**config.mk**
```make
export PLATFORM = asap7
export DESIGN_NAME = issue_unit
export DESIGN_NICKNAME = d
export VERILOG_FILES = /design/src/rtl/issue_unit.sv
export SDC_FILE = /design/constraint.sdc
export NUM_CORES = 1
export LEC_CHECK = 0
export BUFFER_PORTS_ARGS = -buffer_cell BUFx2_ASAP7_75t_R
export CORE_UTILIZATION = 55
export CORNER = BC
export DETAILED_ROUTE_END_ITERATION = 8
export HOLD_SLACK_MARGIN = 5.0
export PLACE_DENSITY = 0.77
export SETUP_SLACK_MARGIN = 15.0
export SLEW_MARGIN = 20
export SYNTH_ARGS = -nofsm -noshare
export SYNTH_HDL_FRONTEND = slang
export SYNTH_SLANG_ARGS = --single-unit
```
**constraint.sdc**
```tcl
# times in ps, capacitances in fF
create_clock -name clk -period 1109 [get_ports clk]
set_clock_uncertainty 5 [all_clocks]
set_input_delay 110.9 -clock clk [delete_from_list [all_inputs] [get_ports clk]]
set_output_delay 110.9 -clock clk [all_outputs]
set_load 0.5 [all_outputs]
```
**src/rtl/issue_unit.sv**
```systemverilog
// Warp issue unit: round-robin issue and exit arbitration over active warps,
// with per-warp active flags and a running count of issue grants.
module issue_unit #(
  parameter int NUM_WARPS    = 8,
  parameter int LOGNUM_WARPS = $clog2(NUM_WARPS)
) (
  input  logic                    clk,
  input  logic                    rst,
  input  logic [NUM_WARPS-1:0]    req_IB_IU,
  input  logic [NUM_WARPS-1:0]    exit_req_IB_IU,
  input  logic                    full_OC_IU,
  input  logic                    Launch_Valid_TM_IU,
  input  logic [LOGNUM_WARPS-1:0] Launch_WarpID_TM_IU,
  output logic [NUM_WARPS-1:0]    grt_IU_IB,
  output logic [NUM_WARPS-1:0]    exit_grt_IU_IB,
  output logic [NUM_WARPS-1:0]    active_mask_IU,
  output logic [31:0]             issue_cnt_IU
);

  localparam int unsigned NW = NUM_WARPS;

  logic [NUM_WARPS-1:0]    active_mask;
  logic [LOGNUM_WARPS-1:0] issue_ptr, exit_ptr;
  logic [LOGNUM_WARPS-1:0] issue_idx, exit_idx;
  logic [LOGNUM_WARPS-1:0] issue_ptr_next, exit_ptr_next;
  logic [31:0]             issue_cnt;
  logic [NUM_WARPS-1:0]    issue_elig, exit_elig, launch_vec;

  // First eligible warp at or above ptr, wrapping past the top index.
  function automatic logic [NUM_WARPS-1:0] rr_pick(
    input logic [NUM_WARPS-1:0]    elig,
    input logic [LOGNUM_WARPS-1:0] ptr
  );
    logic [NUM_WARPS-1:0] g;
    logic                 found;
    int unsigned          idx;
    g     = '0;
    found = 1'b0;
    for (int unsigned i = 0; i < NW; i++) begin
      idx = 32'(ptr) + i;
      if (idx >= NW) idx = idx - NW;
      if (!found && elig[idx]) begin
        g[idx] = 1'b1;
        found  = 1'b1;
      end
    end
    return g;
  endfunction

  function automatic logic [LOGNUM_WARPS-1:0] onehot_idx(input logic [NUM_WARPS-1:0] v);
    logic [LOGNUM_WARPS-1:0] r;
    r = '0;
    for (int unsigned i = 0; i < NW; i++) begin
      if (v[i]) r = i[LOGNUM_WARPS-1:0];
    end
    return r;
  endfunction

  always_comb begin
    exit_elig  = exit_req_IB_IU & active_mask;
    issue_elig = full_OC_IU ? '0 : (req_IB_IU & active_mask & ~exit_req_IB_IU);
    grt_IU_IB      = rst ? '0 : rr_pick(issue_elig, issue_ptr);
    exit_grt_IU_IB = rst ? '0 : rr_pick(exit_elig, exit_ptr);
    issue_idx = onehot_idx(grt_IU_IB);
    exit_idx  = onehot_idx(exit_grt_IU_IB);
    issue_ptr_next = (32'(issue_idx) == NW - 1) ? '0 : issue_idx + 1'b1;
    exit_ptr_next  = (32'(exit_idx)  == NW - 1) ? '0 : exit_idx + 1'b1;
    launch_vec = '0;
    if (Launch_Valid_TM_IU) launch_vec[Launch_WarpID_TM_IU] = 1'b1;
  end

  always_ff @(posedge clk) begin
    if (rst) begin
      active_mask <= '0;
      issue_ptr   <= '0;
      exit_ptr    <= '0;
      issue_cnt   <= '0;
    end else begin
      // Launch is applied after the exit clear so a coinciding launch wins.
      active_mask <= (active_mask & ~exit_grt_IU_IB) | launch_vec;
      if (|grt_IU_IB) begin
        issue_ptr <= issue_ptr_next;
        issue_cnt <= issue_cnt + 32'd1;
      end
      if (|exit_grt_IU_IB) exit_ptr <= exit_ptr_next;
    end
  end

  assign active_mask_IU = active_mask;
  assign issue_cnt_IU   = issue_cnt;

endmodule
```
==> flow_summary.yaml, run 1 <==
route:
  drt-total-wl_mm: 1.989
  wl_m2_um: 708
  first_pass_iters: 4
  wl_m3_um: 985
  ant_nets: 0
  vias: 7479
  drt_iter0_markers: 263
  wire_per_inst_um: 2.318
  m4RoutedLength_um: 254
  drc: 0
  vias_per_cell: 8.717
cells_and_area:
  syn_to_final_growth_pct: 6.783
  final_cell_mix: "BUFx2 (78), INVx1 (74), AND2x2 (58), OR3x1 (58), AND3x1 (54)"
  layout_commonest_cell: "BUFx2"
  antenna_cells: 0
  layout.cells.non_filler: 858
  drive_gt1_share_pct: 30.13
  nets: 793
place:
  port_buffers: 78
  place_inst: 851
  gp_congestion: 0.5997
  dp_hpwl_mm: 1.514
timing:
  hold_viol: 0
  relSlewSlack_pct: 39.81
  fin_tns_setup_ps: 0
  rsz0062_at_grt: "no"
  tightest_slew_ps: 192.6
  finalCritPeriodShare_pct: 55.97
  finalSetupViolations: 0
  max_clock_freq_mhz: 1611
  maxSlewViolCount: 0
  period_needed_ps: 620.7
clock_tree:
  cts_tree: "built"
  htree_levels: 2
  cts_sinks: 46
  clockBufferDepth: 2
  post-cts-setup-buffer-count: 0
  ctsHoldBuffers: 0
  root_buffer: "BUFx4"
  numCtsBuffers: 5
  insertion_delay_ps: 43
  clk_pin_slew_ps: 20
  cts_resized: 0
die:
  core_area_um2: 143.1
  dieWidth_um: 14.09
  die-area_um2: 198.5
  start_util_pct: 56.19
  die_h_um: 14.09
  ios: 79
  rows: 44
hold_path:
  holdPathEnd: "issue_cnt_IU[30]$_SDFFE_PP0P_"
  min_path_cells: 1
  min_from: "issue_cnt_IU[30]$_SDFFE_PP0P_"
  holdCritPathClass: "reg -> reg"
run:
  drv_cap: 0
synthesis:
  yosys_warnings: 1
  syn_area_per_cell_um2: 0.1100
  ys_ff_latch: 46
  yosysTopAreaCellShare_pct: 16.69
  ys.flop_type: "DFFHQNx1"
  synth.net_count: 754
  synth_area_leaders: "DFFHQNx1 (17%), AND2x2 (6.3%), OR3x1 (6.3%)"
  synth-async-reset-ratio_pct: 0
  yosysSeqAreaShare_pct: 16.69
  synth_area_leader_cell: "DFFHQNx1"
  syn_area_um2: 80.38
  synth_cell_types: 41
  synth_cells: 731
global_route:
  grt_pass1_wl_mm: 3.161
  grt-ovfl-total: 0
  grt.total_usage_pct: 11.90
  grt_max_degree: 45
  grt_pass1_vias: 6615
run_status:
  outcome: "completed"
critical_path:
  crit_path_max_fanout: 29
  worst-r2r-setup-slack_ps: 566
  startpoint: "exit_ptr[0]$_SDFFE_PP0P_"
  crit_path_end_kind: "output pin"
  worstRegToRegCells: 11
  cp_data_required_time_ps: 993
  path_class: "reg -> out"
  timing.rr.start: "issue_ptr[0]$_SDFFE_PP0P_"
  cp-start-kind: "flip-flop"
  reg2reg_to: "issue_cnt_IU[23]$_SDFFE_PP0P_"
  arrival_ps: 505
power_and_ir_drop:
  p_per_area_nw_per_um2: 4958
  p_leak_nw: 59.71
  vdd_ir_drop_max_mv: 1.538
-- per-stage QoR --
step	utilization, %	setup slack (ps)	power, mW	hold slack [ps]	area (um^2)
floorplan	-	649.7	0.3577	31.99	80.38
global placement	59.32	549.6	0.3761	33.36	84.86
detailed placement	59.32	544.8	0.3791	34.01	84.86
CTS	60.00	500.5	0.4204	34.15	85.83
global route	60.00	477.6	0.4380	35.79	85.83
finish	60.00	488.3	0.4256	33.98	85.83
-- how the worst max path moves through the flow --
stage | slack, ps | cells after the start | to
2_1_floorplan | 650 | 11 | grt_IU_IB[4]
6_report | 488 | 11 | exit_grt_IU_IB[0]
5_1_grt | 478 | 11 | exit_grt_IU_IB[0]
3_5_place_dp | 545 | 12 | issue_ptr[0]$_SDFFE_PP0P_
4_1_cts | 500 | 11 | exit_grt_IU_IB[0]
3_3_place_gp | 550 | 12 | issue_cnt_IU[30]$_SDFFE_PP0P_
-- flip-flops by register name (all words and copies together), names as in the netlist --
signal	cells
active_mask_IU	8
exit_ptr	3
issue_cnt_IU	32
issue_ptr	3
-- layout make-up --
type	count	area [um^2]
multi-input combinational	564	59.89
fill	812	57.23
clock buffer	7	0.9769
inverter	75	3.295
sequential	46	13.41
timing repair buffer	78	5.686
tap	88	2.566
-- routing by layer --
metal	GRT usage (%)	share of wire [%]	vias to the layer above
M1	-	-	2826
M2	27.78	36	3984
M3	24.50	50	628
M4	2.914	13	41
M5	2.133	2.1	0
M6	0	0	0
M7	0	0	-
-- critical path: stages (launching register included) --
cell and delay [ps]:
DFFHQNx1 103, INVx1 83, OR3x1 48, AND3x1 18, OR3x1 30, AND4x1 42, AND2x2 31, AO32x1 21
AO221x1 22, AO21x1 21, AND2x2 18, BUFx2 14
-- kinds of logic (layout without fill, tap and decap cells) --
| family | after synthesis | in the layout | synth area share [%] |
|---|---|---|---|
| flip-flops | 46 | 46 | 16.69 |
| AO/OA/AOI/OAI | 158 | 158 | 24.98 |
| buffers and inverters | 121 | 160 | 8.797 |
| XOR/XNOR | 17 | 17 | 3.410 |
| AND/OR/NAND/NOR | 389 | 389 | 46.13 |
-- synth_stat cells, types with 3 or more instances --
cell type / number
AO32x1: 22
DFFHQNx1: 46
AOI221x1: 6
XNOR2x2: 14
OA211x2: 15
NAND3x1: 4
NAND2x1: 36
OR4x1: 37
AO21x1: 24
BUFx3: 5
AOI21x1: 22
OA31x2: 3
AND4x1: 43
AOI211x1: 5
OR2x2: 24
AO31x2: 5
BUFx2: 35
AND3x1: 54
OR3x1: 58
AOI22x1: 4
BUFx4f: 3
OR5x1: 23
OAI21x1: 21
NOR2x1: 29
OA21x2: 11
AND2x2: 58
AND2x4: 3
INVx1: 74
BUFx6f: 3
AO22x1: 5
AO221x1: 7
NOR3x1: 3
AND5x1: 14
OA33x2: 5
-- report_power, final --
group,switching [mW],internal [mW]
Clock,0.0201,0.0230
Combinational,0.159,0.132
Sequential,0.0209,0.0711
Total,0.200,0.226
No activity file was read; power rests on OpenSTA's default activity.
==> run 2, diff against run 1 <==
CORE_UTILIZATION = 54   (was 55)
PLACE_DENSITY = 0.79   (was 0.77)
clock period = 500 ps   (was 1109 ps; I/O delays follow)
==> run 2 against run 1 <==
Net effect:
- combinational power is 130% higher
- via count is 0.78% higher
- clock power is 110% higher
- die area is 1.6% higher
- global-route usage is 0.19 points lower
- flip-flop and latch count stayed put
- total power is 120% higher
- sequential share of layout area is 0.14 points lower
- cell area is 0.88% higher
- critical path type is now reg -> reg
- critical endpoint is now issue_ptr[0]$_SDFFE_PP0P_
- largest cell class unchanged
- largest power group unchanged
==> flow_summary.yaml, run 2 (synthesized netlist as in run 1, its figures left out) <==
run_status:
  outcome: "completed"
timing:
  max_clock_freq_mhz: 2120
  hold_viol: 0
  fin_tns_setup_ps: 0
  tightest_slew_ps: 138.3
  relSlewSlack_pct: 56.77
  fin_ws_ps: 28.24
  hold_slack_ps: 25.17
  maxSlewViolCount: 0
  finalSetupViolations: 0
  finalCritPeriodShare_pct: 94.35
  rsz0062_at_grt: "no"
  period_needed_ps: 471.8
route:
  ant_nets: 0
  drt_iter0_markers: 267
  drc: 0
  drt-total-wl_mm: 1.988
  vias_per_cell: 8.683
  vias: 7537
  first_pass_iters: 4
  wire_per_inst_um: 2.290
cells_and_area:
  layout_commonest_cell: "BUFx2"
  nets: 802
  syn_to_final_growth_pct: 7.727
  fin_util_pct: 59.99
  final_cell_mix: "BUFx2 (79), INVx1 (73), AND2x2 (58), OR3x1 (58), AND3x1 (54)"
  antenna_cells: 0
  drive_gt1_share_pct: 31.15
  stdcell_area_um2: 86.59
  largest_register_ffs: 32
  fillers: 777
clock_tree:
  root_buffer: "BUFx4"
  post-cts-setup-buffer-count: 0
  insertion_delay_ps: 43
  cts_tree: "built"
  ctsHoldBuffers: 0
  htree_levels: 2
  clk_pin_slew_ps: 19
  clockBufferDepth: 2
  cts_sinks: 46
  numCtsBuffers: 5
critical_path:
  crit_family: "simple AND/OR/NAND/NOR gates"
  arrival_ps: 501
  path_buf_inv: 1
  cpMaxStageDelayCell: "DFFHQNx1"
  cp_data_required_time_ps: 529
  crit_chain: "BUFx3 -> NAND2x1 -> OR5x1 -> AND4x1 -> OR2x2 -> AND4x2 -> AND4x1 -> AOI211x1 -> AO21x1 -> AND2x4 -> NAND2x1 -> AND5x1"
  crit_path_end_kind: "flip-flop"
  crit_path_max_fanout: 44
  cp-start-kind: "flip-flop"
  path_class: "reg -> reg"
  cpPeakStageDelay_ps: 66
power_and_ir_drop:
  p_leak_nw: 60.61
  vdd_ir_drop_max_mv: 3.873
  p_per_area_nw_per_um2: 10890
die:
  die_h_um: 14.20
  core_area_um2: 144.3
  die-area_um2: 201.6
  rows: 44
  dieWidth_um: 14.20
  ios: 79
  start_util_pct: 55.69
global_route:
  grt_pass1_wl_mm: 3.111
  grt_pass1_vias: 6479
  grt.total_usage_pct: 11.71
  grt_max_degree: 45
  grt-ovfl-total: 0
place:
  gp_congestion: 0.6148
  placed_cell_area_um2: 85.64
  port_buffers: 78
  dp_slack_ps: 33.79
  dp_hpwl_mm: 1.539
hold_path:
  holdCritPathClass: "in -> reg"
run:
  drv_cap: 0
run 2: changes by cell type in the layout (fill, tap and decap cells not counted):
cell and delta:
BUFx3 +9, BUFx12 -1, BUFx4f +1, INVx1 -1, INVx2 +1, BUFx2 +1
run 2: cell type report:
type	count	area, um^2	share of cell area (%)
Tap cell	88	2.566	2.963
Timing Repair Buffer	87	6.474	7.476
Inverter	75	3.310	3.822
Clock buffer	8	0.9331	1.078
Multi-Input combinational cell	564	59.89	69.17
Sequential cell	46	13.41	15.49
run 2: routing by layer:
metal / track usage, % / wire [um] / vias to the layer above
M5: 1.569 / 30 / 0
M3: 23.12 / 951 / 702
M1: - / - / 2845
M2: 28.99 / 707 / 3945
M7: 0 / 0 / -
M6: 0 / 0 / 0
M4: 2.947 / 298 / 45
run 2: per-stage QoR:
stage	instances	power (mW)
5_1_grt	868	0.9677
4_1_cts	868	0.9316
3_3_place_gp	860	0.8357
3_5_place_dp	860	0.8462
6_report	868	0.9428
2_1_floorplan	731	0.7932
run 2: final timing paths:
path                            startpoint                            end  cells after the start  slack (ps)
max              issue_ptr[1]$_SDFFE_PP0P_      issue_ptr[0]$_SDFFE_PP0P_                     12          28
min                 Launch_WarpID_TM_IU[2]   active_mask_IU[2]$_SDFF_PP0_                      3          25
max reg2reg      issue_ptr[1]$_SDFFE_PP0P_      issue_ptr[0]$_SDFFE_PP0P_                     12          28
min reg2reg  issue_cnt_IU[30]$_SDFFE_PP0P_  issue_cnt_IU[30]$_SDFFE_PP0P_                      1          34
run 2: repair_timing:
item / 4_1_cts / 5_1_grt
hold endpoints to repair: 0 / 0
setup endpoints to repair: 0 / 8
resized for setup: 0 / 1
run 2: tightest hold or removal path: stages:
cell     delay, ps
BUFx2           15
OR3x1           13
AOI21x1          7
run 2: power breakdown:
part           internal [mW]  total (mW)  switching, mW
clock                 0.0449      0.0899         0.0451
sequential             0.158       0.174         0.0166
combinational          0.296       0.679          0.383
total                  0.498       0.943          0.445
